--- config.mk ---
export PLATFORM = asap7
export DESIGN_NAME = hdlc_rx_frame_fetch_flat
export DESIGN_NICKNAME = d
export VERILOG_FILES = /design/src/rtl/hdlc_rx_frame_fetch_if.sv /design/src/rtl/hdlc_rx_frame_fetch.sv /design/src/flat_wrapper.sv
export SDC_FILE = /design/constraint.sdc
export NUM_CORES = 1
export LEC_CHECK = 0
export BUFFER_PORTS_ARGS = -buffer_cell BUFx2_ASAP7_75t_R
export CAP_MARGIN = 20
export CELL_PAD_IN_SITES_DETAIL_PLACEMENT = 0
export CELL_PAD_IN_SITES_GLOBAL_PLACEMENT = 1
export CORE_MARGIN = 1
export CORE_UTILIZATION = 50
export CORNER = TC
export DETAILED_ROUTE_END_ITERATION = 8
export PLACE_DENSITY = 0.95
export RECOVER_POWER = 50
export SLEW_MARGIN = 10
export SYNTH_ARGS = -nofsm -noshare
export SYNTH_HDL_FRONTEND = slang
export SYNTH_SLANG_ARGS = --single-unit
--- constraint.sdc ---
# times in ps, capacitances in fF
create_clock -name Clk -period 973 [get_ports Clk]
set_clock_uncertainty 10 [all_clocks]
set_input_delay 48.65 -clock Clk [delete_from_list [all_inputs] [get_ports Clk]]
set_output_delay 48.65 -clock Clk [all_outputs]
set_load 0.5 [all_outputs]
--- src/rtl/hdlc_rx_frame_fetch_if.sv ---
// Register-bus and byte-stream bundle for hdlc_rx_frame_fetch.
// Register side: Address, WriteEnable, ReadEnable, DataIn (to core), DataOut (from core).
// Stream side: m_data, m_valid, m_last, m_ovf (to sink), m_ready (from sink).
interface hdlc_rx_frame_fetch_if;
    logic [2:0] Address;
    logic       WriteEnable;
    logic       ReadEnable;
    logic [7:0] DataIn;
    logic [7:0] DataOut;
    logic [7:0] m_data;
    logic       m_valid;
    logic       m_ready;
    logic       m_last;
    logic       m_ovf;

    modport master (
        output Address,
        output WriteEnable,
        output ReadEnable,
        output DataIn,
        input  DataOut,
        output m_data,
        output m_valid,
        input  m_ready,
        output m_last,
        output m_ovf
    );

    modport slave (
        input  Address,
        input  WriteEnable,
        input  ReadEnable,
        input  DataIn,
        output DataOut,
        input  m_data,
        input  m_valid,
        output m_ready,
        input  m_last,
        input  m_ovf
    );
endinterface

--- src/rtl/hdlc_rx_frame_fetch.sv ---
// Drains received frames from the HDLC core Rx buffer: polls Rx_SC, reads Rx_Len,
// fetches Rx_Buff byte by byte and streams it out; errored frames are dropped and counted.
// Ports: Clk, Rst (async active-low), Enable, cfg_fcs_en, bus (register bus + stream),
//        frame_cnt / drop_cnt (wrapping 16-bit frame counters).
module hdlc_rx_frame_fetch #(
    parameter int POLL_GAP = 16,
    parameter int MAX_LEN  = 128
) (
    input  logic                  Clk,
    input  logic                  Rst,
    input  logic                  Enable,
    input  logic                  cfg_fcs_en,
    hdlc_rx_frame_fetch_if.master bus,
    output logic [15:0]           frame_cnt,
    output logic [15:0]           drop_cnt
);

    localparam int GapW = $clog2(POLL_GAP) + 1;

    localparam logic [2:0] AddrSc  = 3'd2;
    localparam logic [2:0] AddrBuf = 3'd3;
    localparam logic [2:0] AddrLen = 3'd4;

    typedef enum logic [3:0] {
        IDLE,
        GAP,
        POLL_RD,
        POLL_CHK,
        LEN_RD,
        LEN_CHK,
        BUF_RD,
        BUF_CAP,
        OUT,
        DROP
    } fetchState_e;

    fetchState_e    state;
    logic [GapW-1:0] gapCnt;
    logic [7:0]     byteCnt;
    logic [7:0]     frameLen;

    logic [2:0]     addr;
    logic           readEn;
    logic           writeEn;
    logic [7:0]     dataIn;
    logic [7:0]     mData;
    logic           mValid;
    logic           mLast;
    logic           mOvf;
    logic [15:0]    frameCnt;
    logic [15:0]    dropCnt;

    logic           scReady;
    logic           scError;
    logic           lenBad;
    logic [7:0]     dropWord;

    assign scReady  = bus.DataOut[0];
    assign scError  = bus.DataOut[3] | bus.DataOut[2];
    assign lenBad   = (bus.DataOut == 8'd0) || (bus.DataOut > 8'(MAX_LEN));
    // Rx_Drop set, Rx_FCSen carried along so the write does not clobber it.
    assign dropWord = {2'b00, cfg_fcs_en, 3'b000, 1'b1, 1'b0};

    always_ff @(posedge Clk or negedge Rst) begin
        if (!Rst) begin
            state    <= IDLE;
            gapCnt   <= '0;
            byteCnt  <= '0;
            frameLen <= '0;
            addr     <= '0;
            readEn   <= 1'b0;
            writeEn  <= 1'b0;
            dataIn   <= '0;
            mData    <= '0;
            mValid   <= 1'b0;
            mLast    <= 1'b0;
            mOvf     <= 1'b0;
            frameCnt <= '0;
            dropCnt  <= '0;
        end else begin
            // Strobes are single-cycle; bus fields idle at zero.
            readEn  <= 1'b0;
            writeEn <= 1'b0;
            addr    <= '0;
            dataIn  <= '0;

            unique case (state)
                IDLE: begin
                    if (Enable) begin
                        state  <= GAP;
                        gapCnt <= '0;
                    end
                end
                GAP: begin
                    if (!Enable) begin
                        state  <= IDLE;
                        gapCnt <= '0;
                    end else if (gapCnt == GapW'(POLL_GAP - 1)) begin
                        state  <= POLL_RD;
                        gapCnt <= '0;
                        readEn <= 1'b1;
                        addr   <= AddrSc;
                    end else begin
                        gapCnt <= gapCnt + GapW'(1);
                    end
                end
                POLL_RD: begin
                    state <= POLL_CHK;
                end
                POLL_CHK: begin
                    if (scError) begin
                        state   <= DROP;
                        writeEn <= 1'b1;
                        addr    <= AddrSc;
                        dataIn  <= dropWord;
                    end else if (scReady) begin
                        state  <= LEN_RD;
                        mOvf   <= bus.DataOut[4];
                        readEn <= 1'b1;
                        addr   <= AddrLen;
                    end else begin
                        state <= GAP;
                    end
                end
                LEN_RD: begin
                    state <= LEN_CHK;
                end
                LEN_CHK: begin
                    frameLen <= bus.DataOut;
                    byteCnt  <= '0;
                    if (lenBad) begin
                        state   <= DROP;
                        writeEn <= 1'b1;
                        addr    <= AddrSc;
                        dataIn  <= dropWord;
                    end else begin
                        state  <= BUF_RD;
                        readEn <= 1'b1;
                        addr   <= AddrBuf;
                    end
                end
                BUF_RD: begin
                    state <= BUF_CAP;
                end
                BUF_CAP: begin
                    state  <= OUT;
                    mData  <= bus.DataOut;
                    mValid <= 1'b1;
                    mLast  <= (byteCnt == frameLen - 8'd1);
                end
                OUT: begin
                    if (bus.m_ready) begin
                        mValid <= 1'b0;
                        mData  <= '0;
                        if (mLast) begin
                            state    <= GAP;
                            mLast    <= 1'b0;
                            mOvf     <= 1'b0;
                            frameCnt <= frameCnt + 16'd1;
                        end else begin
                            state   <= BUF_RD;
                            byteCnt <= byteCnt + 8'd1;
                            readEn  <= 1'b1;
                            addr    <= AddrBuf;
                        end
                    end
                end
                DROP: begin
                    state   <= GAP;
                    mOvf    <= 1'b0;
                    dropCnt <= dropCnt + 16'd1;
                end
                default: begin
                    state <= IDLE;
                end
            endcase
        end
    end

    assign bus.Address     = addr;
    assign bus.ReadEnable  = readEn;
    assign bus.WriteEnable = writeEn;
    assign bus.DataIn      = dataIn;
    assign bus.m_data      = mData;
    assign bus.m_valid     = mValid;
    assign bus.m_last      = mLast;
    assign bus.m_ovf       = mOvf;
    assign frame_cnt       = frameCnt;
    assign drop_cnt        = dropCnt;

endmodule
--- src/flat_wrapper.sv ---
// flat-port wrapper written by rule: the top's interface ports become plain ports
module hdlc_rx_frame_fetch_flat 
#(
    parameter int POLL_GAP = 16,
    parameter int MAX_LEN  = 128
)
  (Clk, Rst, Enable, cfg_fcs_en, frame_cnt, drop_cnt, bus_Address, bus_WriteEnable, bus_ReadEnable, bus_DataIn, bus_DataOut, bus_m_data, bus_m_valid, bus_m_ready, bus_m_last, bus_m_ovf);
  hdlc_rx_frame_fetch_if bus_i ();
  input  logic Clk;
  input  logic Rst;
  input  logic Enable;
  input  logic cfg_fcs_en;
  output logic [15:0] frame_cnt;
  output logic [15:0] drop_cnt;
  output wire logic [$bits(bus_i.Address)-1:0] bus_Address;
  output wire logic [$bits(bus_i.WriteEnable)-1:0] bus_WriteEnable;
  output wire logic [$bits(bus_i.ReadEnable)-1:0] bus_ReadEnable;
  output wire logic [$bits(bus_i.DataIn)-1:0] bus_DataIn;
  input wire logic [$bits(bus_i.DataOut)-1:0] bus_DataOut;
  output wire logic [$bits(bus_i.m_data)-1:0] bus_m_data;
  output wire logic [$bits(bus_i.m_valid)-1:0] bus_m_valid;
  input wire logic [$bits(bus_i.m_ready)-1:0] bus_m_ready;
  output wire logic [$bits(bus_i.m_last)-1:0] bus_m_last;
  output wire logic [$bits(bus_i.m_ovf)-1:0] bus_m_ovf;
  assign bus_Address = bus_i.Address;
  assign bus_WriteEnable = bus_i.WriteEnable;
  assign bus_ReadEnable = bus_i.ReadEnable;
  assign bus_DataIn = bus_i.DataIn;
  assign bus_i.DataOut = bus_DataOut;
  assign bus_m_data = bus_i.m_data;
  assign bus_m_valid = bus_i.m_valid;
  assign bus_i.m_ready = bus_m_ready;
  assign bus_m_last = bus_i.m_last;
  assign bus_m_ovf = bus_i.m_ovf;
  hdlc_rx_frame_fetch #(.POLL_GAP(POLL_GAP), .MAX_LEN(MAX_LEN)) u_core (.Clk(Clk), .Rst(Rst), .Enable(Enable), .cfg_fcs_en(cfg_fcs_en), .bus(bus_i), .frame_cnt(frame_cnt), .drop_cnt(drop_cnt));
endmodule
--- asap7_excerpts/config.mk ---
# Excerpt of asap7/config.mk
# The design's config.mk overrides what is set with ?=.
export DONT_USE_CELLS          = *x1p*_ASAP7* *xp*_ASAP7*
export DONT_USE_CELLS          += SDF* ICG*
export MIN_ROUTING_LAYER       ?= M2
export MIN_CLK_ROUTING_LAYER   ?= M4
export MAX_ROUTING_LAYER       ?= M7
--- asap7_excerpts/tech.lef ---
# Excerpt of asap7/lef/asap7_tech_1x_201209.lef
LAYER M1
  TYPE ROUTING ;
  DIRECTION VERTICAL ;
  PITCH 0.036 ;
  WIDTH 0.018 ;
END M1
LAYER M2
  TYPE ROUTING ;
  DIRECTION HORIZONTAL ;
  WIDTH 0.018 ;
  PITCH 0.045 0.036 ;
END M2
LAYER M3
  TYPE ROUTING ;
  DIRECTION VERTICAL ;
  PITCH 0.036 ;
  WIDTH 0.018 ;
END M3
LAYER M4
  TYPE ROUTING ;
  DIRECTION HORIZONTAL ;
  PITCH 0.048 ;
  WIDTH 0.024 ;
END M4
LAYER M5
  TYPE ROUTING ;
  DIRECTION VERTICAL ;
  PITCH 0.048 ;
  WIDTH 0.024 ;
END M5
LAYER M6
  TYPE ROUTING ;
  DIRECTION HORIZONTAL ;
  PITCH 0.064 ;
  WIDTH 0.032 ;
END M6
LAYER M7
  TYPE ROUTING ;
  DIRECTION VERTICAL ;
  PITCH 0.064 ;
  WIDTH 0.032 ;
  TYPE ROUTING ;
  DIRECTION VERTICAL ;
END M7
# Excerpt of asap7/lef/asap7sc7p5t_28_R_1x_220121a.lef
SITE asap7sc7p5t
  CLASS CORE ;
  SIZE 0.054 BY 0.270 ;
END asap7sc7p5t
--- asap7_excerpts/setRC.tcl ---
# Excerpt of asap7/setRC.tcl
# kohm/um and fF/um, for estimates until the routed wires are extracted.
set_layer_rc -layer M2 -resistance 4.62311E-02 -capacitance 1.84542E-01
set_layer_rc -layer M3 -resistance 3.63251E-02 -capacitance 1.53955E-01
set_layer_rc -layer M4 -resistance 2.03083E-02 -capacitance 1.89434E-01
set_layer_rc -layer M5 -resistance 1.93005E-02 -capacitance 1.71593E-01
set_layer_rc -layer M6 -resistance 1.18619E-02 -capacitance 1.76146E-01
set_layer_rc -layer M7 -resistance 1.25311E-02 -capacitance 1.47030E-01
set_wire_rc -signal -resistance 3.23151E-02 -capacitance 1.73323E-01
set_wire_rc -clock -resistance 5.13971E-02 -capacitance 1.44549E-01
--- asap7_excerpts/cells.lib ---
/* Excerpt of the cell library that the flow read, with its values unchanged. Cells: for some kinds
   of gate, the type with the most instances after synthesis (run 1). It also covers part of the
   worst setup path after synthesis (run 1). Some of that path's arcs have their delay table, in
   full. Of an arc's conditions, only those that set its delay on the path are kept. All files have
   the units and conditions of the first. Everything else is left out. */
/* asap7/lib/NLDM/asap7sc7p5t_INVBUF_RVT_TT_nldm_220122.lib.gz */
library (asap7sc7p5t_INVBUF_RVT_TT_nldm_211120) {
  delay_model : table_lookup;
  capacitive_load_unit (1,ff);
  leakage_power_unit : "1pW";
  time_unit : "1ps";
  voltage_unit : "1V";
  input_threshold_pct_fall : 50;
  input_threshold_pct_rise : 50;
  nom_temperature : 25;
  nom_voltage : 0.7;
  output_threshold_pct_fall : 50;
  output_threshold_pct_rise : 50;
  slew_lower_threshold_pct_fall : 10;
  slew_lower_threshold_pct_rise : 10;
  slew_upper_threshold_pct_fall : 90;
  slew_upper_threshold_pct_rise : 90;
  operating_conditions (PVT_0P7V_25C) {
    process : 1;
    temperature : 25;
    voltage : 0.7;
  }
  lu_table_template (delay_template_7x7_x1) {
    variable_1 : input_net_transition;
    variable_2 : total_output_net_capacitance;
  }
  cell (INVx1_ASAP7_75t_R) {
    area : 0.04374;
    leakage_power () {
      value : 51.1588;
    }
    pin (Y) {
      direction : output;
      function : "!A";
    }
    pin (A) {
      direction : input;
      capacitance : 0.619928;
    }
  }
  cell (INVx2_ASAP7_75t_R) {
    area : 0.05832;
    pin (Y) {
      direction : output;
      function : "!A";
      timing () {
        related_pin : "A";
        timing_sense : negative_unate;
        timing_type : combinational;
        cell_fall (delay_template_7x7_x1) {
          index_1 ("5, 10, 20, 40, 80, 160, 320");
          index_2 ("1.44, 2.88, 5.76, 11.52, 23.04, 46.08, 92.16");
          values ( \
            "5.72438, 8.12161, 12.8499, 22.1735, 40.862, 78.2716, 153.012", \
            "7.30973, 9.83937, 14.5092, 23.8839, 42.5137, 79.938, 154.639", \
            "9.59509, 12.9774, 18.1067, 27.4291, 46.1422, 83.5147, 158.124", \
            "12.5998, 17.2747, 24.2315, 34.7631, 53.3924, 90.5851, 165.239", \
            "16.4394, 22.9061, 32.6405, 46.77, 67.9027, 104.956, 179.416", \
            "21.1929, 30.1373, 43.4081, 62.7872, 91.71, 134.283, 208.809", \
            "26.7563, 38.9331, 57.5861, 84.5454, 124.127, 182.486, 267.653" \
          );
        }
      }
    }
    pin (A) {
      direction : input;
      capacitance : 1.19281;
    }
  }
}
/* asap7/lib/NLDM/asap7sc7p5t_OA_RVT_TT_nldm_211120.lib.gz */
library (asap7sc7p5t_OA_RVT_TT_nldm_211120) {
  cell (OA21x2_ASAP7_75t_R) {
    area : 0.10206;
    leakage_power () {
      value : 177.822;
    }
    pin (Y) {
      direction : output;
      function : "(A1 * B) + (A2 * B)";
    }
    pin (A1) {
      direction : input;
      capacitance : 0.554684;
    }
    pin (A2) {
      direction : input;
      capacitance : 0.584891;
    }
    pin (B) {
      direction : input;
      capacitance : 0.572654;
    }
  }
}
/* asap7/lib/NLDM/asap7sc7p5t_SEQ_RVT_TT_nldm_220123.lib */
library (asap7sc7p5t_SEQ_RVT_TT_nldm_220123) {
  cell (DFFASRHQNx1_ASAP7_75t_R) {
    area : 0.37908;
    leakage_power () {
      value : 288.555;
    }
    pin (QN) {
      direction : output;
      function : "IQN";
    }
    pin (CLK) {
      direction : input;
      capacitance : 0.462899;
    }
    pin (D) {
      direction : input;
      capacitance : 0.561679;
    }
    pin (RESETN) {
      direction : input;
      capacitance : 0.73979;
    }
    pin (SETN) {
      direction : input;
      capacitance : 1.07945;
    }
    ff (IQN,IQNN) {
      clear : "!SETN";
      clocked_on : "CLK";
      next_state : "!D";
      preset : "!RESETN";
    }
  }
}
/* asap7/lib/NLDM/asap7sc7p5t_SIMPLE_RVT_TT_nldm_211120.lib.gz */
library (asap7sc7p5t_SIMPLE_RVT_TT_nldm_211120) {
  lu_table_template (delay_template_7x7_x1) {
    variable_1 : input_net_transition;
    variable_2 : total_output_net_capacitance;
  }
  cell (OR3x1_ASAP7_75t_R) {
    area : 0.08748;
    leakage_power () {
      value : 98.7865;
    }
    pin (Y) {
      direction : output;
      function : "(A) + (B) + (C)";
    }
    pin (A) {
      direction : input;
      capacitance : 0.591509;
    }
    pin (B) {
      direction : input;
      capacitance : 0.553062;
    }
    pin (C) {
      direction : input;
      capacitance : 0.553348;
    }
  }
  cell (OR4x1_ASAP7_75t_R) {
    area : 0.10206;
    pin (Y) {
      direction : output;
      function : "(A) + (B) + (C) + (D)";
      timing () {
        related_pin : "C";
        timing_sense : positive_unate;
        timing_type : combinational;
        cell_fall (delay_template_7x7_x1) {
          index_1 ("5, 10, 20, 40, 80, 160, 320");
          index_2 ("0.72, 1.44, 2.88, 5.76, 11.52, 23.04, 46.08");
          values ( \
            "35.9731, 40.037, 46.6531, 57.6871, 77.3839, 115.103, 189.812", \
            "37.0221, 41.0928, 47.6996, 58.7343, 78.4318, 116.153, 190.878", \
            "39.0437, 43.1296, 49.7185, 60.7637, 80.4681, 118.192, 192.902", \
            "42.902, 46.9748, 53.553, 64.5761, 84.3151, 121.999, 196.723", \
            "48.9047, 53.1594, 59.9944, 71.2785, 91.1183, 128.847, 203.599", \
            "57.799, 62.252, 69.3914, 80.9664, 101.113, 139.253, 214.079", \
            "72.4638, 77.395, 85.0351, 97.0847, 117.632, 155.857, 231.049" \
          );
        }
      }
    }
    pin (A) {
      direction : input;
      capacitance : 0.596175;
    }
    pin (B) {
      direction : input;
      capacitance : 0.551855;
    }
    pin (C) {
      direction : input;
      capacitance : 0.547777;
    }
    pin (D) {
      direction : input;
      capacitance : 0.567232;
    }
  }
  cell (XNOR2x2_ASAP7_75t_R) {
    area : 0.16038;
    leakage_power () {
      value : 236.537;
    }
    pin (Y) {
      direction : output;
      function : "(A * B) + (!A * !B)";
      timing () {
        related_pin : "B";
        timing_sense : negative_unate;
        timing_type : combinational;
        when : "!A";
        cell_rise (delay_template_7x7_x1) {
          index_1 ("5, 10, 20, 40, 80, 160, 320");
          index_2 ("1.44, 2.88, 5.76, 11.52, 23.04, 46.08, 92.16");
          values ( \
            "28.2009, 31.5034, 37.5101, 49.0756, 71.9245, 117.524, 208.631", \
            "29.7374, 33.0178, 39.0257, 50.5758, 73.4686, 119.048, 210.176", \
            "32.7222, 36.0274, 42.0367, 53.5888, 76.4557, 122.054, 213.177", \
            "37.669, 40.9712, 46.978, 58.5278, 81.3783, 126.973, 218.096", \
            "44.5061, 47.8157, 53.7842, 65.2982, 88.2336, 133.836, 224.96", \
            "53.7529, 57.0743, 63.1054, 74.6642, 97.5038, 143.118, 234.351", \
            "66.361, 69.7337, 75.8047, 87.4162, 110.3, 156.066, 247.003" \
          );
        }
      }
    }
    pin (A) {
      direction : input;
      capacitance : 0.972655;
    }
    pin (B) {
      direction : input;
      capacitance : 0.940348;
    }
  }
}
Cells and area after synthesis (run 1), for the excerpt's cell types

Cells by type:

| library cell                  | number | area of all instances (sq um) |
|---|---|---|
| DFFASRHQNx1                   | 74     | 28.052 |
| INVx1                         | 64     | 2.799 |
| OA21x2                        | 29     | 2.960 |
| XNOR2x2                       | 25     | 4.010 |
| OR3x1                         | 22     | 1.925 |
| OR4x1                         | 15     | 1.531 |
| INVx2                         | 1      | 0.058 |
| types not in the excerpt (25) | 166    | 16.534 |
| total                         | 396    | 57.868 |

Slew, load and delay along the worst setup path after synthesis (run 1)

No wires, ideal clock.

Path type: register to register
Launch clock arrival: 0.0 ps

Arcs:

| library cell | timing arc | transitions | input transition (ps) | fanout | load capacitance (fF) | cell delay (ps) | arrival at the output (ps) |
|---|---|---|---|---|---|---|---|
| DFFASRHQNx1  | CLK->QN    | rise->rise  | 0.0                   | 7      | 4.28                  | 70.1            | 70.1 |
| INVx2        | A->Y       | rise->fall  | 50.9                  | 9      | 4.54                  | 23.3            | 93.4 |
| OR5x1        | B->Y       | fall->fall  | 26.2                  | 4      | 2.89                  | 56.6            | 150.0 |
| OR4x1        | C->Y       | fall->fall  | 31.6                  | 1      | 0.53                  | 40.2            | 190.3 |
| BUFx2        | A->Y       | fall->fall  | 13.0                  | 9      | 6.90                  | 31.5            | 221.7 |
| OR4x1        | B->Y       | fall->fall  | 27.4                  | 2      | 1.40                  | 43.1            | 264.8 |
| XNOR2x2      | B->Y       | fall->rise  | 19.0                  | 1      | 0.56                  | 30.4            | 295.2 |

Arrival time: 295.2 ps
Data required time: 944.2 ps
Path slack: 649.0 ps

==> impl_metrics.ini, run 1 <==
[place]
dp_cells = 592
dp.final_hpwl_um = 804
routabilityCongestion = 0.543
numPortBuffers = 62
dpl_worst_slack_ps = 557

[drt]
detail-route-antenna-nets = 0
detail_route.wirelength_um = 1060
viasPerCell = 6.59
wire_length_on_m3_um = 526
routed-via-count = 4059
m4_length_um = 95
wl_m2_um = 387
drtPass1Iterations = 3
count_of_routing_violations_after_the_opening_detailed_route_iteration = 125
drcViolationCount = 0
routedWlPerCell_um = 1.72

[power_and_ir_drop]
static-leakage-power_uw = 0.0462
share_comb_of_total_power_pct = 39.9
sequentialPowerShare_pct = 39.5
switchingPower_uw = 119
power_report.internal_total_uw = 197
power.share.clock_pct = 20.7
netSwitchingFraction_pct = 37.6
power.density_nw_per_um2 = 4570
vdd_ir_drop_max_v = 0.00172
report.power.total_uw = 315

[global_route]
grt_overall_usage_pct = 8.24
grt_pass1_vias = 3817
maximum_number_of_pins_on_one_net_before_global_route_repair = 75
grt_pass1_wl_um = 1780
grt_overflow_total = 0

[min_path]
timing.hold.worst.class = in2reg

[logic_synthesis]
synth.lib_cells_used.distinct = 32
synth_largest_area_cell = DFFASRHQNx1_ASAP7_75t_R
ys_async_sr_fraction_pct = 100
post_synth.cell_area_avg_um2 = 0.146
yosys-top-cells-area = DFFASRHQNx1_ASAP7_75t_R (48%), XNOR2x2_ASAP7_75t_R (6.9%), OA21x2_ASAP7_75t_R (5.1%)
synth_largest_type_area_fraction_pct = 48.5
netlist_area_um2 = 57.9
dominantRegCellSynth = DFFASRHQNx1_ASAP7_75t_R
synthCells = 396
yosysWarningCount = 1
ys_seq_area_share_pct = 48.5
ys_seq_elements = 74

[critical_path]
cp-end-kind = register
cp_data_required_time_ps = 1021
critPathMaxFanout = 20
worst_ep_arrival_time_ps = 472
worst_setup_path_start_kind = register
path_class = reg2reg

[sta]
rsz_0062_raised_after_global_routing = false
layout_min_cycle_time_ps = 424
finalMaxSlewViolations = 27
worst_pin_slew_ps = 321
report.final.hold_viol_count = 0
fmax_mhz = 2360
final.setup.worst_slack_ps = 549
count_of_final_setup_violators = 0
finalSetupTns_ps = 0
post-route-period-util_pct = 43.6
relSlewSlack_pct = -0.331

[floorplanning]
floorplan.die.height_um = 12.8
die_area_um2 = 163
rows = 39
placeableCoreArea_um2 = 113
ioPinCount = 69
die_width_um = 12.8
effective_utilization_at_floorplan_pct = 51.4

[cells_and_area]
inserted_diodes = 0
stdcell_count = 616
area_delta_synth_final_pct = 19.2
fraction_of_layout_instances_using_a_drive_strength_above_1_pct = 32.7
seqCellArea_um2 = 28.1
final.fill_count = 584
mostFrequentLayoutCells = DFFASRHQNx1_ASAP7_75t_R (74), TIEHIx1_ASAP7_75t_R (74), BUFx2_ASAP7_75t_R (72)
fin_util_pct = 61.3
net_total_in_the_final_layout = 546
multiInputGateArea_um2 = 25.2

[cts]
clk_slew_on_worst_s_h_paths_ps = 23
cts-resized-gates = 0
cts_made_buffers = 9
cts-root-buf = BUFx4_ASAP7_75t_R
cts_sinks = 74
clockBufferDepth = 2
cts-htree-levels = 3
clkLatencyLatePin_ps = 64
tritoncts = done

[run_status]
status = complete, but fails checks
violations = max-slew violations

[job]
maxCapViolCount = 0
-- final cells by class --
class / instances / share of cell area (%)
sequential: 74 / 40.7
multi-input combinational: 232 / 36.5
timing repair buffer: 71 / 7.51
tie: 80 / 5.07
inverter: 65 / 4.14
tap: 78 / 3.30
clock buffer: 14 / 2.49
clock inverter: 2 / 0.296
-- cells in the mapped netlist (9+ instances only) --
cell type and instances:
NAND2x1_ASAP7_75t_R 19, OAI21x1_ASAP7_75t_R 15, OR4x1_ASAP7_75t_R 15, OR2x2_ASAP7_75t_R 10, AO21x1_ASAP7_75t_R 18, XNOR2x2_ASAP7_75t_R 25
BUFx2_ASAP7_75t_R 22, INVx1_ASAP7_75t_R 64, DFFASRHQNx1_ASAP7_75t_R 74, AO32x1_ASAP7_75t_R 11, OA21x2_ASAP7_75t_R 29, OR5x1_ASAP7_75t_R 9
AND2x2_ASAP7_75t_R 14, OR3x1_ASAP7_75t_R 22
-- registers in the layout, indices dropped and copies added, names as in the netlist, 2 cells and up --
name                count
u_core.drop_cnt        16
u_core.gapCnt           5
u_core.bus.DataIn       2
u_core.bus.Address      3
u_core.state            4
u_core.bus.m_data       8
u_core.frameLen         8
u_core.frame_cnt       16
u_core.byteCnt          8
-- cell families (layout without fill, tap and decap cells) --
kind of cell,Yosys count,in the layout,share of synthesized area (%)
buffers and inverters,88,152,7.86
XOR/XNOR,31,31,8.62
other,2,80,0.151
AND/OR/NAND/NOR,115,115,18.7
flip-flops,74,74,48.5
AO/OA/AOI/OAI,86,86,16.2
-- power by group through the flow --
| stage | registers, uW | logic (uW) | clock network [uW] |
|---|---|---|---|
| final | 124 | 126 | 65.1 |
| after global routing | 126 | 132 | 69.0 |
| after CTS | 124 | 126 | 65.8 |
| after detailed placement | 126 | 125 | 0 |
| after global placement | 125 | 123 | 0 |
| after floorplan | 113 | 119 | 0 |
-- worst paths after layout --
check	depth (start not counted)	endpoint	slack, ps	from
max in group asynchronous	2	u_core.byteCnt[7]	838	Rst
min	2	u_core.frameLen[0]	7	bus_DataOut[0]
min in group asynchronous	2	u_core.frame_cnt[3]	50	Rst
max	5	u_core.byteCnt[7]	549	u_core.state[3]
min reg2reg	1	u_core.frame_cnt[11]	53	u_core.frame_cnt[11]
max reg2reg	5	u_core.byteCnt[7]	549	u_core.state[3]
-- layer usage --
layer  share of wire [%]  global-route usage (%)
M2                    36                    19.3
M3                    50                    15.8
M4                   8.9                    2.33
M5                   5.0                    3.41
M6                     0                       0
M7                     0                       0
-- worst max-delay path, cell delays in order (launching register included) --
cell                     delay (ps)
DFFASRHQNx1_ASAP7_75t_R         111
INVx1_ASAP7_75t_R                67
OR4x1_ASAP7_75t_R               110
AND2x2_ASAP7_75t_R               63
AO21x1_ASAP7_75t_R               27
OA21x2_ASAP7_75t_R               24
-- stage by stage --
stage,instance area [um2],hold slack (ps)
floorplan,61.3,17.5
global placement,66.5,53.5
detailed placement,66.5,53.3
CTS,68.8,1.07
global route,69.0,1.81
finish,69.0,7.41
-- timing repair --
| action | CTS | global route |
|---|---|---|
| hold buffers | 5 | 3 |
| hold endpoints to repair | 9 | 5 |
| setup buffers | 0 | 0 |
| endpoints found under the setup margin | 0 | 0 |
No activity file was read; power rests on OpenSTA's default activity.
==> run 2: changes to the inputs <==
--- a/config.mk
+++ b/config.mk
@@ -10,10 +10,10 @@
 export CELL_PAD_IN_SITES_DETAIL_PLACEMENT = 0
 export CELL_PAD_IN_SITES_GLOBAL_PLACEMENT = 1
 export CORE_MARGIN = 1
-export CORE_UTILIZATION = 50
+export CORE_UTILIZATION = 42
 export CORNER = TC
 export DETAILED_ROUTE_END_ITERATION = 8
-export PLACE_DENSITY = 0.95
+export PLACE_DENSITY = 0.87
 export RECOVER_POWER = 50
 export SLEW_MARGIN = 10
 export SYNTH_ARGS = -nofsm -noshare
==> constraint.sdc (replaced) <==
# times in ps, capacitances in fF
create_clock -name Clk -period 390 [get_ports Clk]
set_clock_uncertainty 10 [all_clocks]
set_input_delay 19.5 -clock Clk [delete_from_list [all_inputs] [get_ports Clk]]
set_output_delay 19.5 -clock Clk [all_outputs]
set_load 0.5 [all_outputs]
==> run 2 against run 1 <==
Effect of this change:
- the flow still finishes with violations (max-slew violations)
- non-clock buffer count up 23
- critical path depth stayed put
- hold slack lost 5.1 ps
- sequential power up 140%
- utilization decreased by 9.0 points
- final area rose by 2.6%
- critical path type unchanged
- critical endpoint is now u_core.drop_cnt[15]
- largest cell class unchanged
- largest power group unchanged
==> impl_metrics.ini, run 2 (same netlist as run 1, synthesis figures left out) <==
[power_and_ir_drop]
sequentialPowerShare_pct = 37.1
power.density_nw_per_um2 = 11100
static-leakage-power_uw = 0.0480
power_report.internal_total_uw = 488
share_comb_of_total_power_pct = 44.1
vdd_ir_drop_max_v = 0.00315
switchingPower_uw = 300
netSwitchingFraction_pct = 38.1
power.share.clock_pct = 18.8

[min_path]
hold_path_depth = 3
worst_hold_path.endpoint = u_core.bus.Address[2]
timing.hold.worst.class = in2reg
holdCritStartpoint = bus_DataOut[0]

[global_route]
maximum_number_of_pins_on_one_net_before_global_route_repair = 75
grt_overall_usage_pct = 7.33
grt_pass1_vias = 3962
grt_pass1_wl_um = 1820
grt_overflow_total = 0

[critical_path]
cp-end-kind = register
cp_data_required_time_ps = 425
worst_ep_arrival_time_ps = 378
path_class = reg2reg
critPathMaxFanout = 8
worst_setup_path_start_kind = register
timing.reg2reg.setup_slack_ps = 47
r2r-end = u_core.drop_cnt[15]
rr_worst_depth = 5
rr_startpoint = u_core.drop_cnt[3]

[place]
dp.final_hpwl_um = 804
numPortBuffers = 62
routabilityCongestion = 0.559
placedInstanceArea_um2 = 67.4

[sta]
layout_min_cycle_time_ps = 343
finalMaxSlewViolations = 75
rsz_0062_raised_after_global_routing = false
finalSetupTns_ps = 0
report.final.hold_viol_count = 0
fmax_mhz = 2920
count_of_final_setup_violators = 0
post-route-period-util_pct = 87.9
holdWs_ps = 2.35
relSlewSlack_pct = -2.39
worst_pin_slew_ps = 328

[floorplanning]
floorplan.die.height_um = 13.7
placeableCoreArea_um2 = 135
die_area_um2 = 189
rows = 43
ioPinCount = 69
effective_utilization_at_floorplan_pct = 42.7
die_width_um = 13.7

[drt]
wl_m2_um = 405
drcViolationCount = 0
count_of_routing_violations_after_the_opening_detailed_route_iteration = 93
viasPerCell = 6.39
drtPass1Iterations = 4
routed-via-count = 4136
detail_route.wirelength_um = 1110
wire_length_on_m3_um = 563
routedWlPerCell_um = 1.72
m4_length_um = 85
detail-route-antenna-nets = 0

[cells_and_area]
inserted_diodes = 0
fin_util_pct = 52.2
net_total_in_the_final_layout = 569
finish.instance_area_um2 = 70.7
mostFrequentLayoutCells = BUFx2_ASAP7_75t_R (90), DFFASRHQNx1_ASAP7_75t_R (74), TIEHIx1_ASAP7_75t_R (74)
fraction_of_layout_instances_using_a_drive_strength_above_1_pct = 35.5
layout.cells.most_common = BUFx2_ASAP7_75t_R
area_delta_synth_final_pct = 22.2

[cts]
tritoncts = done
cts_sinks = 74
post_cts_hold_buffer_count = 23
cts-root-buf = BUFx4_ASAP7_75t_R
cts-resized-gates = 0
buffers_inserted_during_post_cts_setup_optimization = 0
cts-htree-levels = 3
clk_slew_on_worst_s_h_paths_ps = 23
clockBufferDepth = 2
cts_made_buffers = 9
clkLatencyLatePin_ps = 63

[job]
maxCapViolCount = 0

[run_status]
violations = max-slew violations
status = complete, but fails checks
==> run 2: changes by cell type in the layout (fill, tap and decap cells not counted), sizes merged <==
cell / previous run / this run
BUF: 85 / 107
INV: 67 / 68
==> run 2: through the flow <==
stage | std cells | setup WS (ps) | total power, uW
2_1_floorplan | 474 | 66.0 | 580
3_3_place_gp | 607 | 54.1 | 635
3_5_place_dp | 607 | 48.9 | 640
4_1_cts | 646 | 49.0 | 791
5_1_grt | 647 | 39.1 | 819
6_report | 647 | 47.2 | 789
==> run 2: worst max path at each step <==
stage	startpoint	end	slack (ps)	cells past startpoint
floorplan	u_core.state[0]	u_core.frame_cnt[15]	66	6
global placement	u_core.drop_cnt[3]	u_core.drop_cnt[15]	54	5
detailed placement	u_core.drop_cnt[3]	u_core.drop_cnt[15]	49	5
CTS	u_core.drop_cnt[3]	u_core.drop_cnt[15]	49	5
global route	u_core.drop_cnt[3]	u_core.drop_cnt[15]	39	5
finish	u_core.drop_cnt[3]	u_core.drop_cnt[15]	47	5
==> run 2: final cells by class <==
type	instances	area, um2
fillers	729	64.7
repair buffers	94	6.94
inverters	65	2.86
clock inverters	3	0.262
clock buffers	13	1.44
well taps	86	2.51
multi-input cells	232	25.2
tie cells	80	3.50
flip-flops and latches	74	28.1
==> run 2: routing by layer <==
layer	part of all wire [%]	global-route usage, %	vias to the layer above
M2	36	15.8	2292
M1	-	-	1569
M5	5.1	3.35	0
M3	51	14.8	219
M6	0	0	0
M7	0	0	-
M4	7.7	1.96	56
==> run 2: power groups by stage <==
stage	Combinational [uW]	Sequential (uW)	Clock, uW
3_5_place_dp	342	298	0
2_1_floorplan	297	283	0
3_3_place_gp	338	296	0
4_1_cts	348	292	150
6_report	348	292	148
5_1_grt	365	296	157
==> run 2: critical path, stage by stage, from the launching register on <==
cell and delay [ps]:
DFFASRHQNx1_ASAP7_75t_R 73, OR4x1_ASAP7_75t_R 46, OR5x1_ASAP7_75t_R 75, OR5x1_ASAP7_75t_R 65, OR3x1_ASAP7_75t_R 40, XNOR2x1_ASAP7_75t_R 14
==> run 3: changes to the inputs <==
--- a/config.mk
+++ b/config.mk
@@ -5,7 +5,8 @@
 export SDC_FILE = /design/constraint.sdc
 export NUM_CORES = 1
 export LEC_CHECK = 0
-export BUFFER_PORTS_ARGS = -buffer_cell BUFx2_ASAP7_75t_R
+export ABC_AREA = 1
+export BUFFER_PORTS_ARGS = -buffer_cell BUFx3_ASAP7_75t_R
 export CAP_MARGIN = 20
 export CELL_PAD_IN_SITES_DETAIL_PLACEMENT = 0
 export CELL_PAD_IN_SITES_GLOBAL_PLACEMENT = 1
==> run 3 against run 2 <==
Effect of this change:
- the run still ends with max-slew violations unresolved
- first-iteration DRC count down 31%
- die area up 6.7%
- final area up 8.3%
- sequential power up 1%
- global-route usage up 0.31 points
- non-clock buffer count down 3
- combinational power up 17%
- synthesized cell count up 13%
- sequential share of layout area down 3.0 points
- utilization up 0.85 points
- critical endpoint is now u_core.frame_cnt[10]
- largest cell class is now multi-input gates
==> impl_metrics.ini, run 3 <==
[logic_synthesis]
synth_compound_area_share_pct = 13.7
synth_simple_gate_area_share_pct = 25.1
synth_largest_type_area_fraction_pct = 44.9
arithmetic_cell_share_of_the_synthesized_area_counting_full_adders_half_adders_and_majority_gates_pct = 0
synth_xor_xnor_area_share_pct = 8.24
yosysWarningCount = 1
synth_largest_area_cell = DFFASRHQNx1_ASAP7_75t_R
synth.lib_cells_used.distinct = 35
synthCells = 449
synth_common_cells = INVx1_ASAP7_75t_R (87), DFFASRHQNx1_ASAP7_75t_R (74), NOR2x1_ASAP7_75t_R (52)
synth.most_common_cell = INVx1_ASAP7_75t_R
ys_seq_area_share_pct = 44.9
yosys-top-cells-area = DFFASRHQNx1_ASAP7_75t_R (45%), XOR2x2_ASAP7_75t_R (7.7%), NOR2x1_ASAP7_75t_R (7.3%)
netlist_area_um2 = 62.4
post_synth.cell_area_avg_um2 = 0.139
ys_seq_elements = 74
main_combinational_cell_family_by_area_after_synthesis = simple AND/OR/NAND/NOR gates
dominantRegCellSynth = DFFASRHQNx1_ASAP7_75t_R
ys_async_sr_fraction_pct = 100

[critical_path]
timing.reg2reg.setup_slack_ps = 73
worst_setup_path_start_kind = register
worst_ep_arrival_time_ps = 354
path_class = reg2reg
critPathMaxFanout = 9
rr_startpoint = u_core.state[0]
rr_worst_depth = 7
r2r-end = u_core.frame_cnt[10]
cp_data_required_time_ps = 427
cp-end-kind = register

[place]
placedInstanceArea_um2 = 73.2
dpl_worst_slack_ps = 77.7
dp.final_hpwl_um = 895
routabilityCongestion = 0.589
numPortBuffers = 62
dp_cells = 668

[cts]
clockBufferDepth = 2
cts-htree-levels = 3
cts-root-buf = BUFx4_ASAP7_75t_R
cts_sinks = 74
clkLatencyLatePin_ps = 64
clk_slew_on_worst_s_h_paths_ps = 24
buffers_inserted_during_post_cts_setup_optimization = 0
cts_made_buffers = 9
tritoncts = done

[sta]
count_of_final_setup_violators = 0
final.setup.worst_slack_ps = 73.1
rsz_0062_raised_after_global_routing = false
report.final.hold_viol_count = 0
finalSetupTns_ps = 0
layout_min_cycle_time_ps = 317
post-route-period-util_pct = 81.3
fmax_mhz = 3160
worst_pin_slew_ps = 327
finalMaxSlewViolations = 30
relSlewSlack_pct = -2.29

[cells_and_area]
fraction_of_layout_instances_using_a_drive_strength_above_1_pct = 30.3
inserted_diodes = 0
stdcell_count = 712
layout.cells.most_common = INVx1_ASAP7_75t_R
mostFrequentLayoutCells = INVx1_ASAP7_75t_R (89), DFFASRHQNx1_ASAP7_75t_R (74), TIEHIx1_ASAP7_75t_R (74)
area_delta_synth_final_pct = 22.7
finish.instance_area_um2 = 76.6
net_total_in_the_final_layout = 632

[power_and_ir_drop]
static-leakage-power_uw = 0.0578
vdd_ir_drop_max_v = 0.00355
power.density_nw_per_um2 = 11200

[run_status]
status = complete, but fails checks
violations = max-slew violations

[drt]
detail_route.wirelength_um = 1180
drcViolationCount = 0
wire_length_on_m3_um = 576
count_of_routing_violations_after_the_opening_detailed_route_iteration = 64
drtPass1Iterations = 3
routed-via-count = 4289
m4_length_um = 133
wl_m2_um = 428
routedWlPerCell_um = 1.65
viasPerCell = 6.02
detail-route-antenna-nets = 0

[floorplanning]
die_width_um = 14.2
placeableCoreArea_um2 = 144
ioPinCount = 69
floorplan.die.height_um = 14.2
effective_utilization_at_floorplan_pct = 43.3
die_area_um2 = 201
rows = 44

[global_route]
grt_pass1_vias = 4124
grt_overall_usage_pct = 7.64
grt_pass1_wl_um = 1940
maximum_number_of_pins_on_one_net_before_global_route_repair = 70
grt_overflow_total = 0

[job]
maxCapViolCount = 0

[min_path]
worst_hold_path.endpoint = u_core.frameLen[0]
holdCritStartpoint = bus_DataOut[0]
hold_path_depth = 4
timing.hold.worst.class = in2reg
## run 3: how the worst max path moves through the flow
stage / slack (ps) / cells past startpoint / end / startpoint
5_1_grt: 64 / 7 / u_core.byteCnt[7] / u_core.state[1]
3_3_place_gp: 82 / 8 / u_core.frame_cnt[4] / u_core.state[0]
6_report: 73 / 7 / u_core.frame_cnt[10] / u_core.state[0]
3_5_place_dp: 78 / 7 / u_core.byteCnt[7] / u_core.state[1]
4_1_cts: 73 / 7 / u_core.frame_cnt[10] / u_core.state[0]
2_1_floorplan: 95 / 7 / u_core.frame_cnt[10] / u_core.state[0]
## run 3: per-stage QoR
step | util [%] | hold WS, ps | total power (uW)
6_report | 53.1 | 5.80 | 856
5_1_grt | 53.1 | 1.60 | 893
4_1_cts | 53.4 | 2.68 | 868
3_5_place_dp | 50.7 | 32.2 | 709
3_3_place_gp | 50.7 | 32.2 | 702
2_1_floorplan | - | -11.7 | 629
## run 3: final cells by class
cell class / count / area (um2)
clock inverters: 3 / 0.262
inverters: 93 / 4.17
flip-flops and latches: 74 / 28.1
well taps: 88 / 2.57
clock buffers: 13 / 1.52
multi-input cells: 270 / 29.4
tie cells: 80 / 3.50
repair buffers: 91 / 7.20
fillers: 750 / 67.7
## run 3: cells by family after synthesis
logic type / Yosys count
other: 2
AO/OA/AOI/OAI: 80
XOR/XNOR: 32
flip-flops: 74
AND/OR/NAND/NOR: 158
buffers and inverters: 103
## run 3: timing repair
item                                    CTS  global route
hold buffers                             28             0
gates resized for setup                   0             0
endpoints found under the setup margin    0             0
hold endpoints to repair                101             0
## run 3: layer usage
| layer | up-vias | track usage (%) | share of wire [%] |
|---|---|---|---|
| M4 | 42 | 3.19 | 11 |
| M7 | - | 0 | 0 |
| M5 | 0 | 2.84 | 3.4 |
| M3 | 236 | 15.0 | 49 |
| M1 | 1653 | - | - |
| M6 | 0 | 0 | 0 |
| M2 | 2358 | 16.5 | 36 |
## run 3: where the power goes
part	internal, uW	switching, uW
combinational	197	211
clock	73.3	79.2
sequential	243	53.3
total	513	343
## run 3: worst max-delay path, cell delays in order (launching register included)
cell and delay (ps):
DFFASRHQNx1_ASAP7_75t_R 89, AND2x4_ASAP7_75t_R 37, NAND2x2_ASAP7_75t_R 28, NOR2x2_ASAP7_75t_R 24, NAND2x2_ASAP7_75t_R 34, INVx5_ASAP7_75t_R 15
AND3x4_ASAP7_75t_R 28, XOR2x2_ASAP7_75t_R 33
